## src/rtl/comparator_4bit_pkg.sv

```systemverilog
// Shared types and limits for the registered magnitude comparator.
// Result flags are packed {gt, eq, lt} so one bundle moves through the stage.
package comparator_4bit_pkg;

    localparam int CMP_MAX_WIDTH = 32;

    typedef struct packed {
        logic gt;
        logic eq;
        logic lt;
    } cmp_result_t;

    function automatic cmp_result_t cmp_pack(input logic gt, input logic eq);
        cmp_result_t r;
        r.gt = gt;
        r.eq = eq;
        r.lt = ~gt & ~eq;
        return r;
    endfunction

endpackage

```

## src/rtl/comparator_4bit_cell.sv

```systemverilog
// One bit slice of the MSB-first compare cascade.
// Upstream g/e summarise all more-significant bits.
module cmp_cell (
    input  logic a_bit,
    input  logic b_bit,
    input  logic g_in,
    input  logic e_in,
    output logic g_out,
    output logic e_out
);

    logic g_loc;
    logic e_loc;

    assign g_loc = a_bit & ~b_bit;
    assign e_loc = ~(a_bit ^ b_bit);

    // A lower bit only decides when everything above it was equal.
    assign g_out = g_in | (e_in & g_loc);
    assign e_out = e_in & e_loc;

endmodule

```

## src/rtl/comparator_4bit.sv

```systemverilog
// Registered compare of a against b; result one clock after in_valid.
// Signed mode flips the sign bits so the unsigned cascade orders correctly.
module comparator_4bit
    import comparator_4bit_pkg::*;
#(
    parameter int WIDTH  = 4,
    parameter bit SIGNED = 1'b0
) (
    input  logic             clk,
    input  logic             rst_n,
    input  logic             in_valid,
    input  logic [WIDTH-1:0] a,
    input  logic [WIDTH-1:0] b,
    output logic             gt,
    output logic             eq,
    output logic             lt,
    output logic             out_valid
);

    if (WIDTH < 1 || WIDTH > CMP_MAX_WIDTH) begin : g_bad_width
        $error("comparator_4bit: WIDTH out of range");
    end

    logic [WIDTH-1:0] a_adj;
    logic [WIDTH-1:0] b_adj;
    logic [WIDTH:0]   g_chain;
    logic [WIDTH:0]   e_chain;
    cmp_result_t      res_d;
    cmp_result_t      res_q;
    logic             valid_q;

    always_comb begin
        a_adj = a;
        b_adj = b;
        if (SIGNED) begin
            a_adj[WIDTH-1] = ~a[WIDTH-1];
            b_adj[WIDTH-1] = ~b[WIDTH-1];
        end
    end

    // Seed above the MSB: nothing decided yet, all equal so far.
    assign g_chain[WIDTH] = 1'b0;
    assign e_chain[WIDTH] = 1'b1;

    for (genvar i = WIDTH - 1; i >= 0; i--) begin : g_cell
        cmp_cell u_cell (
            .a_bit (a_adj[i]),
            .b_bit (b_adj[i]),
            .g_in  (g_chain[i+1]),
            .e_in  (e_chain[i+1]),
            .g_out (g_chain[i]),
            .e_out (e_chain[i])
        );
    end

    assign res_d = cmp_pack(g_chain[0], e_chain[0]);

    always_ff @(posedge clk or negedge rst_n) begin
        if (!rst_n) begin
            res_q   <= '0;
            valid_q <= 1'b0;
        end else begin
            valid_q <= in_valid;
            if (in_valid) begin
                res_q <= res_d;
            end
        end
    end

    assign gt        = res_q.gt;
    assign eq        = res_q.eq;
    assign lt        = res_q.lt;
    assign out_valid = valid_q;

endmodule

```

## config.mk

```make
export PLATFORM = asap7
export DESIGN_NAME = comparator_4bit
export DESIGN_NICKNAME = d
export VERILOG_FILES = /design/src/rtl/comparator_4bit_pkg.sv /design/src/rtl/comparator_4bit_cell.sv /design/src/rtl/comparator_4bit.sv
export SDC_FILE = /design/constraint.sdc
export NUM_CORES = 1
export LEC_CHECK = 0
export ABC_AREA = 1
export BUFFER_PORTS_ARGS = -buffer_cell BUFx4_ASAP7_75t_R
export CAP_MARGIN = 30
export CORE_AREA = 1 1 5.1 5.3
export CORNER = TC
export CTS_BUF_LIST = BUFx4_ASAP7_75t_R BUFx8_ASAP7_75t_R BUFx16f_ASAP7_75t_R
export DETAILED_ROUTE_END_ITERATION = 8
export DIE_AREA = 0 0 6.1 6.3
export PLACE_DENSITY = 0.67
export SYNTH_ARGS = -nofsm -noshare
export SYNTH_HDL_FRONTEND = slang
export SYNTH_SLANG_ARGS = --single-unit
```

## constraint.sdc

```tcl
# times in ps, capacitances in fF
create_clock -name clk -period 217 [get_ports clk]
set_input_delay 10.85 -clock clk [delete_from_list [all_inputs] [get_ports clk]]
set_output_delay 10.85 -clock clk [all_outputs]
set_load 2 [all_outputs]
```

## asap7_excerpts/config.mk

```make
# Excerpt of asap7/config.mk
# The design's config.mk overrides what is set with ?=.
export DONT_USE_CELLS          = *x1p*_ASAP7* *xp*_ASAP7*
export DONT_USE_CELLS          += SDF* ICG*
export IO_PLACER_H             ?= M4
export IO_PLACER_V             ?= M5
export PLACE_DENSITY ?= 0.60
export MIN_ROUTING_LAYER       ?= M2
export MIN_CLK_ROUTING_LAYER   ?= M4
export MAX_ROUTING_LAYER       ?= M7
```

## asap7_excerpts/tech.lef

```lef
# Excerpt of asap7/lef/asap7_tech_1x_201209.lef
LAYER M1
  TYPE ROUTING ;
  DIRECTION VERTICAL ;
  PITCH 0.036 ;
  WIDTH 0.018 ;
END M1
LAYER M2
  TYPE ROUTING ;
  DIRECTION HORIZONTAL ;
  WIDTH 0.018 ;
  PITCH 0.045 0.036 ;
END M2
LAYER M3
  TYPE ROUTING ;
  DIRECTION VERTICAL ;
  PITCH 0.036 ;
  WIDTH 0.018 ;
END M3
LAYER M4
  TYPE ROUTING ;
  DIRECTION HORIZONTAL ;
  PITCH 0.048 ;
  WIDTH 0.024 ;
END M4
LAYER M5
  TYPE ROUTING ;
  DIRECTION VERTICAL ;
  PITCH 0.048 ;
  WIDTH 0.024 ;
END M5
LAYER M6
  TYPE ROUTING ;
  DIRECTION HORIZONTAL ;
  PITCH 0.064 ;
  WIDTH 0.032 ;
END M6
LAYER M7
  TYPE ROUTING ;
  DIRECTION VERTICAL ;
  PITCH 0.064 ;
  WIDTH 0.032 ;
  TYPE ROUTING ;
  DIRECTION VERTICAL ;
END M7
# Excerpt of asap7/lef/asap7sc7p5t_28_R_1x_220121a.lef
SITE asap7sc7p5t
  CLASS CORE ;
  SIZE 0.054 BY 0.270 ;
END asap7sc7p5t
```

## asap7_excerpts/setRC.tcl

```tcl
# Excerpt of asap7/setRC.tcl
# kohm/um and fF/um, for estimates until the routed wires are extracted.
set_layer_rc -layer M2 -resistance 4.62311E-02 -capacitance 1.84542E-01
set_layer_rc -layer M3 -resistance 3.63251E-02 -capacitance 1.53955E-01
set_layer_rc -layer M4 -resistance 2.03083E-02 -capacitance 1.89434E-01
set_layer_rc -layer M5 -resistance 1.93005E-02 -capacitance 1.71593E-01
set_layer_rc -layer M6 -resistance 1.18619E-02 -capacitance 1.76146E-01
set_layer_rc -layer M7 -resistance 1.25311E-02 -capacitance 1.47030E-01
set_wire_rc -signal -resistance 3.23151E-02 -capacitance 1.73323E-01
set_wire_rc -clock -resistance 5.13971E-02 -capacitance 1.44549E-01
```

## asap7_excerpts/cells.lib

```liberty
/* An excerpt, not the whole library; the values are those that the flow read. Cells: for some kinds
   of gate, the type with the most instances after synthesis of run 1. Some cells of the worst setup
   path after synthesis of run 1 are included. Delay tables are given for some arcs of that path. Of
   an arc's conditions, only those that set its delay on the path are kept. The other tables are
   samples, cut to their first index points. Units and nominal conditions, the same in each file,
   are given once. Everything else is left out. */
/* asap7/lib/NLDM/asap7sc7p5t_AO_RVT_TT_nldm_211120.lib.gz */
library (asap7sc7p5t_AO_RVT_TT_nldm_211120) {
  delay_model : table_lookup;
  capacitive_load_unit (1,ff);
  leakage_power_unit : "1pW";
  time_unit : "1ps";
  voltage_unit : "1V";
  nom_temperature : 25;
  nom_voltage : 0.7;
  operating_conditions (PVT_0P7V_25C) {
    process : 1;
    temperature : 25;
    voltage : 0.7;
  }
  lu_table_template (delay_template_7x7_x1) {
    variable_1 : input_net_transition;
    variable_2 : total_output_net_capacitance;
  }
  cell (AOI21x1_ASAP7_75t_R) {
    area : 0.11664;
    leakage_power () {
      value : 126.959;
    }
    pin (Y) {
      direction : output;
      function : "(!A1 * !B) + (!A2 * !B)";
      timing () {
        related_pin : "B";
        timing_sense : negative_unate;
        timing_type : combinational;
        when : "(A1 * !A2)";
        cell_rise (delay_template_7x7_x1) {
          index_1 ("5, 10, 20, 40, 80, 160, 320");
          index_2 ("0.36, 0.72, 1.44, 2.88, 5.76, 11.52, 23.04");
          values ( \
            "8.80199, 10.2761, 13.1697, 18.8431, 30.0584, 52.3643, 96.8933", \
            "10.3047, 11.7541, 14.7002, 20.4118, 31.6265, 53.9589, 98.4339", \
            "13.0771, 14.8806, 17.9231, 23.5692, 34.8207, 57.2122, 101.641", \
            "16.8376, 19.17, 23.2923, 30.0869, 41.5055, 63.7484, 108.211", \
            "21.7051, 24.8988, 30.3837, 39.5375, 54.1464, 77.5279, 121.396", \
            "28.1571, 32.4026, 39.7459, 52.1511, 71.3536, 102.296, 149.052", \
            "36.7224, 42.3474, 52.0501, 68.4358, 94.4841, 135.466, 197.9" \
          );
        }
      }
    }
    pin (A1) {
      direction : input;
      capacitance : 1.11252;
    }
    pin (A2) {
      direction : input;
      capacitance : 0.963289;
    }
    pin (B) {
      direction : input;
      capacitance : 1.13437;
    }
  }
}
/* asap7/lib/NLDM/asap7sc7p5t_INVBUF_RVT_TT_nldm_220122.lib.gz */
library (asap7sc7p5t_INVBUF_RVT_TT_nldm_211120) {
  lu_table_template (delay_template_7x7_x1) {
    variable_1 : input_net_transition;
    variable_2 : total_output_net_capacitance;
  }
  cell (INVx1_ASAP7_75t_R) {
    area : 0.04374;
    leakage_power () {
      value : 51.1588;
    }
    pin (Y) {
      direction : output;
      function : "!A";
      timing () {
        related_pin : "A";
        timing_sense : negative_unate;
        timing_type : combinational;
        cell_rise (delay_template_7x7_x1) {
          index_1 ("5, 10, 20, 40, 80, 160, 320");
          index_2 ("0.72, 1.44, 2.88, 5.76, 11.52, 23.04, 46.08");
          values ( \
            "6.90715, 9.84125, 15.5755, 26.9756, 49.6911, 95.0852, 185.841", \
            "8.69936, 11.6159, 17.3129, 28.738, 51.4415, 96.774, 187.526", \
            "11.5932, 15.2686, 21.1646, 32.4575, 55.0418, 100.506, 191.151", \
            "15.6899, 20.6986, 28.2361, 39.9619, 62.513, 107.798, 198.791", \
            "21.0838, 28.1233, 38.7407, 54.3196, 77.9532, 123.03, 213.516", \
            "28.5652, 38.3047, 53.061, 74.7708, 106.1, 154.007, 243.749", \
            "38.8422, 52.0426, 72.259, 102.852, 146.785, 210.057, 305.864" \
          );
        }
      }
    }
    pin (A) {
      direction : input;
      capacitance : 0.619928;
    }
  }
}
/* asap7/lib/NLDM/asap7sc7p5t_OA_RVT_TT_nldm_211120.lib.gz */
library (asap7sc7p5t_OA_RVT_TT_nldm_211120) {
  cell (OAI21x1_ASAP7_75t_R) {
    area : 0.11664;
    leakage_power () {
      value : 140.085;
    }
    pin (Y) {
      direction : output;
      function : "(!A1 * !A2) + (!B)";
    }
    pin (A1) {
      direction : input;
      capacitance : 1.1124;
    }
    pin (A2) {
      direction : input;
      capacitance : 0.952497;
    }
    pin (B) {
      direction : input;
      capacitance : 1.25069;
    }
  }
}
/* asap7/lib/NLDM/asap7sc7p5t_SEQ_RVT_TT_nldm_220123.lib */
library (asap7sc7p5t_SEQ_RVT_TT_nldm_220123) {
  power_lut_template (passive_power_template_7x1) {
    variable_1 : input_transition_time;
  }
  cell (DFFASRHQNx1_ASAP7_75t_R) {
    area : 0.37908;
    leakage_power () {
      value : 288.555;
    }
    pin (QN) {
      direction : output;
      function : "IQN";
    }
    pin (CLK) {
      direction : input;
      capacitance : 0.462899;
      internal_power () {
        when : "(!D * !RESETN * !SETN * !QN)";
        rise_power (passive_power_template_7x1) {
          index_1 ("5, 10");
          values ( \
            "0.267014, 0.264108" \
          );
        }
      }
    }
    pin (D) {
      direction : input;
      capacitance : 0.561679;
    }
    pin (RESETN) {
      direction : input;
      capacitance : 0.73979;
    }
    pin (SETN) {
      direction : input;
      capacitance : 1.07945;
    }
    ff (IQN,IQNN) {
      clear : "!SETN";
      clocked_on : "CLK";
      next_state : "!D";
      preset : "!RESETN";
    }
  }
}
/* asap7/lib/NLDM/asap7sc7p5t_SIMPLE_RVT_TT_nldm_211120.lib.gz */
library (asap7sc7p5t_SIMPLE_RVT_TT_nldm_211120) {
  lu_table_template (delay_template_7x7_x1) {
    variable_1 : input_net_transition;
    variable_2 : total_output_net_capacitance;
  }
  cell (NOR2x1_ASAP7_75t_R) {
    area : 0.08748;
    pin (Y) {
      direction : output;
      function : "(!A * !B)";
      timing () {
        related_pin : "B";
        timing_sense : negative_unate;
        timing_type : combinational;
        cell_fall (delay_template_7x7_x1) {
          index_1 ("5, 10, 20, 40, 80, 160, 320");
          index_2 ("0.72, 1.44, 2.88, 5.76, 11.52, 23.04, 46.08");
          values ( \
            "7.43746, 9.9339, 14.7059, 24.0768, 42.7838, 80.1094, 154.764", \
            "9.06089, 11.5417, 16.4448, 25.7787, 44.5342, 81.8424, 156.466", \
            "11.6821, 14.8341, 19.867, 29.299, 48.0189, 85.2409, 159.968", \
            "15.2783, 19.5744, 26.2043, 36.3938, 55.0684, 92.5107, 166.811", \
            "20.1884, 25.9605, 35.1044, 48.7026, 69.7167, 107.044, 181.205", \
            "26.9752, 34.8514, 47.2917, 66.0905, 94.0984, 135.964, 210.14", \
            "36.3657, 47.0843, 63.6853, 89.4632, 127.108, 184.665, 268.804" \
          );
        }
      }
    }
    pin (A) {
      direction : input;
      capacitance : 1.00136;
    }
    pin (B) {
      direction : input;
      capacitance : 1.01718;
    }
  }
}
```

# --- The excerpt's cells in the synthesized netlist of run 1 ---
synth_cell_usage:
  columns: ["cell_type", "count", "area_um2"]
  rows:
  - ["INVx1", 13, 0.569]
  - ["OAI21x1", 5, 0.583]
  - ["DFFASRHQNx1", 4, 1.516]
  - ["AOI21x1", 4, 0.467]
  - ["NOR2x1", 4, 0.350]
  - ["types not in the excerpt (12)", 18, 2.143]
  - ["total", 48, 5.628]

# --- Cell delays on the worst setup path before layout of run 1 ---
# Ideal clock, no wire load.
synth_launch:
  path_kind: "register -> register"
  launch_clk_at_ps: 0.0
synth_arcs:
  columns: ["cell_type", "pins", "edges", "input_transition_ps", "fanout", "output_load_fF", "arc_delay_ps"]
  rows:
  - ["DFFASRHQNx1", "CLK->QN", "rise->fall", 0.0, 1, 0.62, 49.8]
  - ["INVx1", "A->Y", "fall->rise", 20.3, 2, 3.02, 21.8]
  - ["NOR2x1", "B->Y", "rise->fall", 30.3, 1, 1.13, 15.7]
  - ["AOI21x1", "B->Y", "fall->rise", 15.8, 1, 0.56, 12.8]
synth_path_end:
  t_arrival_ps: 100.1
  t_required_ps: 193.9
  path_slack_ps: 93.8

==> results of run 1 <==
## worst max-delay path, stage by stage (launching register included)
cell and delay (ps):
DFFASRHQNx1 54, INVx1 17, BUFx4 28
## power by group
part | leakage (nW) | switching, mW | internal [mW]
sequential | 0.685 | 0.000583 | 0.0193
clock | 0.358 | 0.00823 | 0.0245
combinational | 4.84 | 0.0170 | 0.0159
## per-stage QoR
step                      instance area (µm²)  hold WS [ps]  std cells  power, mW  setup slack [ps]
after global routing                     8.73          5.26        103     0.0888              57.5
after CTS                                8.73          3.43        103     0.0863              61.3
final                                    8.73          3.42        103     0.0856              63.1
after detailed placement                 8.06          10.0         95     0.0521              74.6
after floorplan                          5.76         -10.3         51     0.0397              93.8
after global placement                   8.06          9.87         95     0.0519              76.8
## flip-flops by register name, summed over array words and instances, names as in the netlist
signal / count
lt: 1
eq: 1
out_valid: 1
gt: 1
## path summary, 6_finish.rpt
kind / end / slack [ps] / depth (start not counted) / from
hold / removal: eq / 3 / 3 / a[0]
max in group asynchronous: gt / 190 / 4 / rst_n
hold reg to reg: eq / 69 / 3 / eq
setup reg to reg: gt / 100 / 3 / gt
min in group asynchronous: lt / 12 / 4 / rst_n
setup / recovery: gt / 63 / 2 / gt
## cell families after synthesis
logic type / share of synthesized area (%)
other: 0.777
XOR/XNOR: 14.8
AO/OA/AOI/OAI: 20.2
flip-flops: 26.9
AND/OR/NAND/NOR: 25.1
buffers and inverters: 12.2
## layout make-up
class                   instances  area, µm²
clock buffers                   3      0.306
fillers                       101       7.67
inverters                      15      0.685
multi-input cells              28       3.38
flip-flops and latches          4       1.52
well taps                      30      0.875
tie cells                       4      0.175
repair buffers                 19       1.79
## synth_stat cells, types with 2 or more instances
cell	count
NAND2x1	4
XNOR2x2	2
NAND3x1	2
NOR2x1	4
OAI21x1	5
DFFASRHQNx1	4
INVx1	13
AOI21x1	4
INVx2	2
## metal layers
metal  GRT usage, %  vias up  wire length, µm
M1                -      184                -
M2             6.08      202               27
M3             6.67       17               43
M4             1.26        5                9
M5             2.39        0                4
M6                0        0                0
M7                0        -                0
## cells in the final DEF (no fill, tap or decap)
cell | Yosys | final
NOR2x1 | 4 | 4
XOR2x1 | 1 | 1
NAND2x1 | 4 | 4
AO21x1 | 1 | 1
XNOR2x2 | 2 | 2
XNOR2x1 | 1 | 1
INVx2 | 2 | 2
XOR2x2 | 1 | 1
NAND3x1 | 2 | 2
INVx1 | 13 | 13
NOR2x2 | 1 | 1
AND2x2 | 1 | 1
OAI21x1 | 5 | 5
AOI21x1 | 4 | 4
TIEHIx1 | 1 | 4
BUFx4 | 0 | 17
DFFASRHQNx1 | 4 | 4
NOR3x1 | 1 | 1
BUFx2 | 0 | 5
==> metrics.txt, run 1 <==
status=finished clean; Syn. warnings=1; crit path kind=register to primary output; Die X-Extent=6.10 µm; worst ir drop on vdd=1910 µV; total CTS buffers=3; PortBufs=14; Synth top area share=26.9%; Core Region=16.4 µm²; Top Ports=15; largest cells by area after synthesis=DFFASRHQNx1, OAI21x1, INVx1; Hold Fails Final Rpt=0; # diodes=0; Worst Setup Start Kind=register; PD cells=9800 nW/µm²; routability cong.=0.469; Clk Tree Root Cell=BUFx4; post-synthesis cell type count=17; CP max FO=2; fmax=6500 MHz; normalized max-slew margin=86.5%; Starting Density=34.3%; Mapped Area=5.63 µm²; synthesized instance count=48; CTS tree=done; HP Class=input pin to register; Final setup violation count=0; Worst EP arrival=143 ps; Tot GR Track Use=3.35%; Detailed Route WL=85 µm; TritonRoute pass-1 iters=1; Post-synth ARST share=100%; Layout Nets=86; max_cap viols=0; largest net degree at the start of global routing=6; sequential share of the synthesized area=26.9%; buffer levels on the longest clock path=2; main flop type after synthesis=DFFASRHQNx1; worst-case clock skew=0 ps; Via-to-Cell Ratio=3.96; Synth area leader=DFFASRHQNx1; total grt overflow=0; Die ar.=38.4 µm²; clk sink count=4; syn_area_per_cell=0.117 µm²; CP endpoint kind=primary output; DR iter-0 viols=0; row count=15; Post-Route Utilization=53.2%; Required @ worst endpoint=206 ps; Die H=6.30 µm; leak pwr=5.89 nW; RSZ-0062 raised after global routing=no; synthesis-stage register bit count=4; total number of vias=408; hold-fix buffer count after cts=5; first-pass GRT wire length=165 µm; Avg WL per Cell=0.825 µm; H-tree depth=1; Slew Viols, Final=0; P&R area growth vs syn=55.2%; Post-Route Setup TNS=0 ps; post-CTS setup buffers=0; Clk pin slew, worst setup/hold paths=10 ps; share of cells above drive strength 1=39.7%; Post-DP HPWL=82.1 µm; Antenna Nets Post-Route=0; Clk Latency, worst-skew pair=43 ps; Final Critical Period=154 ps; CTS resizes=0; vias in the first global route=458; worst-margin pin slew=43.1 ps; drt drc=0; fin crit share=70.9%
(Power assumes the default switching activity.)
==> inputs of run 2 (changes only) <==
--- a/config.mk
+++ b/config.mk
@@ -13,7 +13,7 @@
 export CTS_BUF_LIST = BUFx4_ASAP7_75t_R BUFx8_ASAP7_75t_R BUFx16f_ASAP7_75t_R
 export DETAILED_ROUTE_END_ITERATION = 8
 export DIE_AREA = 0 0 6.1 6.3
-export PLACE_DENSITY = 0.67
+export PLACE_DENSITY = 0.69
 export SYNTH_ARGS = -nofsm -noshare
 export SYNTH_HDL_FRONTEND = slang
 export SYNTH_SLANG_ARGS = --single-unit
==> constraint.sdc (replaced) <==
# times in ps, capacitances in fF
create_clock -name clk -period 130 [get_ports clk]
set_input_delay 6.5 -clock clk [delete_from_list [all_inputs] [get_ports clk]]
set_output_delay 6.5 -clock clk [all_outputs]
set_load 2 [all_outputs]
==> metrics.txt, run 2 (same netlist as run 1, synthesis figures left out) <==
status=finished with violations; failing checks=negative setup slack; total grt overflow=0; total CTS buffers=3; DR iter-0 viols=0; most frequent cells in the layout=INVx1, BUFx4, BUFx2, OAI21x1, BUFx3; clk sink count=4; Die X-Extent=6.10 µm; Final setup violation count=5; # diodes=0; Die ar.=38.4 µm²; Hold Slack=6.89 ps; Clock Power Share=35.0%; fin crit share=110%; M3 WL=40 µm; Clk Tree Root Cell=BUFx4; Via-to-Cell Ratio=3.96; PD cells=16000 nW/µm²; Fillers=92; Hold Crit Start=b[1]; CTS tree=done; Die H=6.30 µm; fmax=7010 MHz; Slew Viols, Final=0; normalized max-slew margin=90.5%; H-tree depth=1; Hold Fails Final Rpt=0; Top Ports=15; row count=15; Sequential Power Share=21.6%; Clk Latency, worst-skew pair=43 ps; CP max FO=2; Post-Route Utilization=58.8%; Tot Pwr=0.154 mW; Starting Density=34.3%; TritonRoute pass-1 iters=1; M2 WL=25 µm; total number of vias=440; M4 wire len=11 µm; footprint of the multi-input gates=3.44 µm²; leak pwr=7.10 nW; buffer levels on the longest clock path=2; Reg area=1.52 µm²; Worst Setup Start Kind=register; switch share=29.8%; routability cong.=0.457; critical path launch point=gt; Clk pin slew, worst setup/hold paths=10 ps; first-pass GRT wire length=173 µm; worst-margin pin slew=30.4 ps; P&R area growth vs syn=71.5%; final setup margin=-12.6 ps; Final Critical Period=143 ps; Core Region=16.4 µm²; Antenna Nets Post-Route=0; Layout Nets=94; Avg WL per Cell=0.775 µm; HP Class=input pin to register; end of the critical path=gt; RSZ-0062 raised after global routing=yes; R2R Setup Slk=-4 ps; worst r2r path cells=4; pre-CTS setup slack=-9.14 ps; drt drc=0; reg2reg end=gt; Post-DP HPWL=83.2 µm; Worst EP arrival=136 ps; Comb pwr share=43.4%; vias in the first global route=508; Post-Route Setup TNS=-44.7 ps; RR Startpoint=gt; crit path kind=register to primary output; max_cap viols=0; worst ir drop on vdd=4340 µV; largest net degree at the start of global routing=6; P_int=0.108 mW; Tot GR Track Use=3.49%; worst-case clock skew=0 ps; share of cells above drive strength 1=46.9%; P_sw=0.0460 mW; CP endpoint kind=primary output; Detailed Route WL=86 µm; PortBufs=14; Required @ worst endpoint=124 ps
==> run 2: changes by cell type in the layout (fill, tap and decap cells not counted), moves of 2 or more <==
cell    previous run  this run
BUFx6f             0         2
BUFx4             17        13
BUFx3              0         5
BUFx4f             0         4
==> run 2: how the worst min path moves through the flow <==
| stage | cells past startpoint | endpoint | slack (ps) |
|---|---|---|---|
| after floorplan | 0 | eq | -15 |
| after global placement | 1 | eq | 5 |
| after detailed placement | 1 | eq | 5 |
| after CTS | 4 | gt | 8 |
| after global routing | 4 | lt | 9 |
| final | 4 | gt | 7 |
==> run 2: worst max-delay path, cell delays in order (launching register included) <==
cell and delay, ps:
DFFASRHQNx1 55, INVx1 17, BUFx4f 21
==> run 2: stage by stage <==
step                cell area, µm²  std cells
floorplan                     5.76         51
global placement              8.53         99
detailed placement            8.53         99
CTS                           9.59        111
global route                  9.65        111
finish                        9.65        111
==> run 2: timing repair <==
| item | CTS | global route |
|---|---|---|
| hold buffers | 6 | 0 |
| hold endpoints to repair | 7 | 0 |
| cloned | 0 | 0 |
| setup buffers | 3 | 0 |
| endpoints found under the setup margin | 4 | 7 |
| gates resized for setup | 4 | 1 |
==> run 2: area by class of cell <==
type	count	area share [%]
multi-input combinational	28	35.6
clock buffer	3	3.17
timing repair buffer	27	27.5
inverter	15	7.10
tap	30	9.06
tie	4	1.81
sequential	4	15.7
==> run 2: power by group through the flow <==
stage               sequential, mW  clock (mW)  combinational [mW]
detailed placement          0.0338           0              0.0585
global placement            0.0337           0              0.0580
global route                0.0335      0.0570              0.0705
finish                      0.0333      0.0541              0.0670
floorplan                   0.0336           0              0.0327
CTS                         0.0333      0.0544              0.0667
==> run 2: layer usage <==
layer / part of all wire [%] / track usage, %
M7: 0 / 0
M6: 0 / 0
M5: 10 / 2.83
M4: 13 / 1.49
M3: 47 / 6.92
M2: 29 / 5.88
==> inputs of run 3 (changes only) <==
--- a/config.mk
+++ b/config.mk
@@ -8,11 +8,11 @@
 export ABC_AREA = 1
 export BUFFER_PORTS_ARGS = -buffer_cell BUFx4_ASAP7_75t_R
 export CAP_MARGIN = 30
-export CORE_AREA = 1 1 5.1 5.3
+export CORE_AREA = 1.5 1.5 5.6 5.8
 export CORNER = TC
 export CTS_BUF_LIST = BUFx4_ASAP7_75t_R BUFx8_ASAP7_75t_R BUFx16f_ASAP7_75t_R
 export DETAILED_ROUTE_END_ITERATION = 8
-export DIE_AREA = 0 0 6.1 6.3
+export DIE_AREA = 0 0 7.1 7.3
 export PLACE_DENSITY = 0.69
 export SYNTH_ARGS = -nofsm -noshare
 export SYNTH_HDL_FRONTEND = slang
==> metrics.txt, run 3 (same netlist as run 1, synthesis figures left out) <==
Hold Path End=gt; worst r2r path cells=4; critical path launch point=lt; Hold Fails Final Rpt=0; Clk Tree Root Cell=BUFx4; vias in the first global route=470; largest net degree at the start of global routing=6; worst ir drop on vdd=4470 µV; total number of vias=445; M4 wire len=5 µm; H-tree depth=1; leak pwr=6.99 nW; drt drc=0; Final Critical Period=142 ps; Worst EP arrival=136 ps; P_int=0.108 mW; TritonRoute pass-1 iters=1; P_sw=0.0464 mW; Clk pin slew, worst setup/hold paths=10 ps; Hold Crit Start=b[1]; worst path bufs/invs=2; Worst Setup Start Kind=register; Via-to-Cell Ratio=4.05; PD cells=16100 nW/µm²; crit path kind=register to primary output; Comb pwr share=42.9%; max_cap viols=0; CTS tree=done; routability cong.=0.457; buffer levels on the longest clock path=2; share of cells above drive strength 1=46.3%; # diodes=0; DR iter-0 viols=0; Hold Slack=6.46 ps; Fillers=113; reg2reg end=gt; Reg area=1.52 µm²; CP max FO=2; PortBufs=14; Required @ worst endpoint=124 ps; M2 WL=34 µm; cells along the critical path=INVx1 -> BUFx4f; HP Class=input pin to register; Die H=7.30 µm; critical path's top delay family=flip-flops; RR Startpoint=gt; Detailed Route WL=96 µm; switch share=30.1%; Final setup violation count=5; most frequent cells in the layout=INVx1, BUFx4, BUFx2, OAI21x1; footprint of the multi-input gates=3.44 µm²; cell area after layout=9.56 µm²; slowest CP cell=DFFASRHQNx1; fmax=7030 MHz; Avg WL per Cell=0.873 µm; Antenna Nets Post-Route=0; P&R area growth vs syn=69.9%; M3 WL=45 µm; normalized max-slew margin=90.8%; failing checks=negative setup slack; Core Region=16.4 µm²; Clock Power Share=35.5%; worst-margin pin slew=29.5 ps; row count=15; CP endpoint kind=primary output; Post-DP HPWL=87.9 µm; total CTS buffers=3; Sequential Power Share=21.6%; clk sink count=4; Starting Density=34.3%; final setup margin=-12.2 ps; Clk Latency, worst-skew pair=44 ps; Placed Cells=98; total grt overflow=0; Critical Path Max Stage Delay=54 ps; Slew Viols, Final=0; RSZ-0062 raised after global routing=yes; status=finished with violations; worst-case clock skew=0 ps; pre-CTS setup slack=-8.33 ps; Tot GR Track Use=2.62%; Die X-Extent=7.10 µm; Die ar.=51.8 µm²; Top Ports=15; fin cells=110; dpl cell area=8.44 µm²; first-pass GRT wire length=165 µm; Layout Nets=93; fin crit share=109%; R2R Setup Slk=-3 ps; Hold Path Cell Cnt=4
## run 3: timing repair
item                                    in CTS  in global routing
gates resized for setup                      4                  1
hold buffers                                 6                  0
pin swaps                                    0                  1
hold endpoints to repair                     7                  0
endpoints found under the setup margin       4                  7
setup buffers                                3                  0
## run 3: how the worst max path moves through the flow
stage          endpoint  slack, ps  cells after the start
2_1_floorplan        gt          7                      3
3_3_place_gp         lt         -6                      5
3_5_place_dp         lt         -8                      5
4_1_cts              lt        -13                      2
5_1_grt              lt        -19                      2
6_report             lt        -12                      2
## run 3: layout make-up
type                    instances  area share, %
tie cells                       4           1.83
repair buffers                 26           26.8
inverters                      15           7.16
well taps                      30           9.15
multi-input cells              28           36.0
clock buffers                   3           3.20
flip-flops and latches          4           15.9
## run 3: stage by stage
stage	power, mW	setup TNS, ps	util, %
6_report	0.154	-45.8	58.3
5_1_grt	0.161	-75.1	58.3
4_1_cts	0.155	-47.9	58.0
3_5_place_dp	0.0916	-16.1	51.5
3_3_place_gp	0.0910	-10.6	51.5
2_1_floorplan	0.0663	0	-
## run 3: worst register-to-register path: stages, from the launching register on
cell and delay, ps:
DFFASRHQNx1 54, INVx1 17, BUFx3 20, NOR2x1 10, AOI21x1 14
## run 3: power by group through the flow
| stage | combinational, mW | clock (mW) | sequential, mW |
|---|---|---|---|
| final | 0.0661 | 0.0547 | 0.0333 |
| after global routing | 0.0693 | 0.0578 | 0.0336 |
| after CTS | 0.0660 | 0.0554 | 0.0333 |
| after detailed placement | 0.0578 | 0 | 0.0338 |
| after global placement | 0.0573 | 0 | 0.0336 |
| after floorplan | 0.0327 | 0 | 0.0336 |
## run 3: layer usage
metal	part of all wire, %	track usage (%)	vias up
M3	47	5.23	18
M2	35	4.15	221
M5	10	2.97	0
M1	-	-	197
M4	5.2	0.649	9
M6	0	0	0
M7	0	0	-
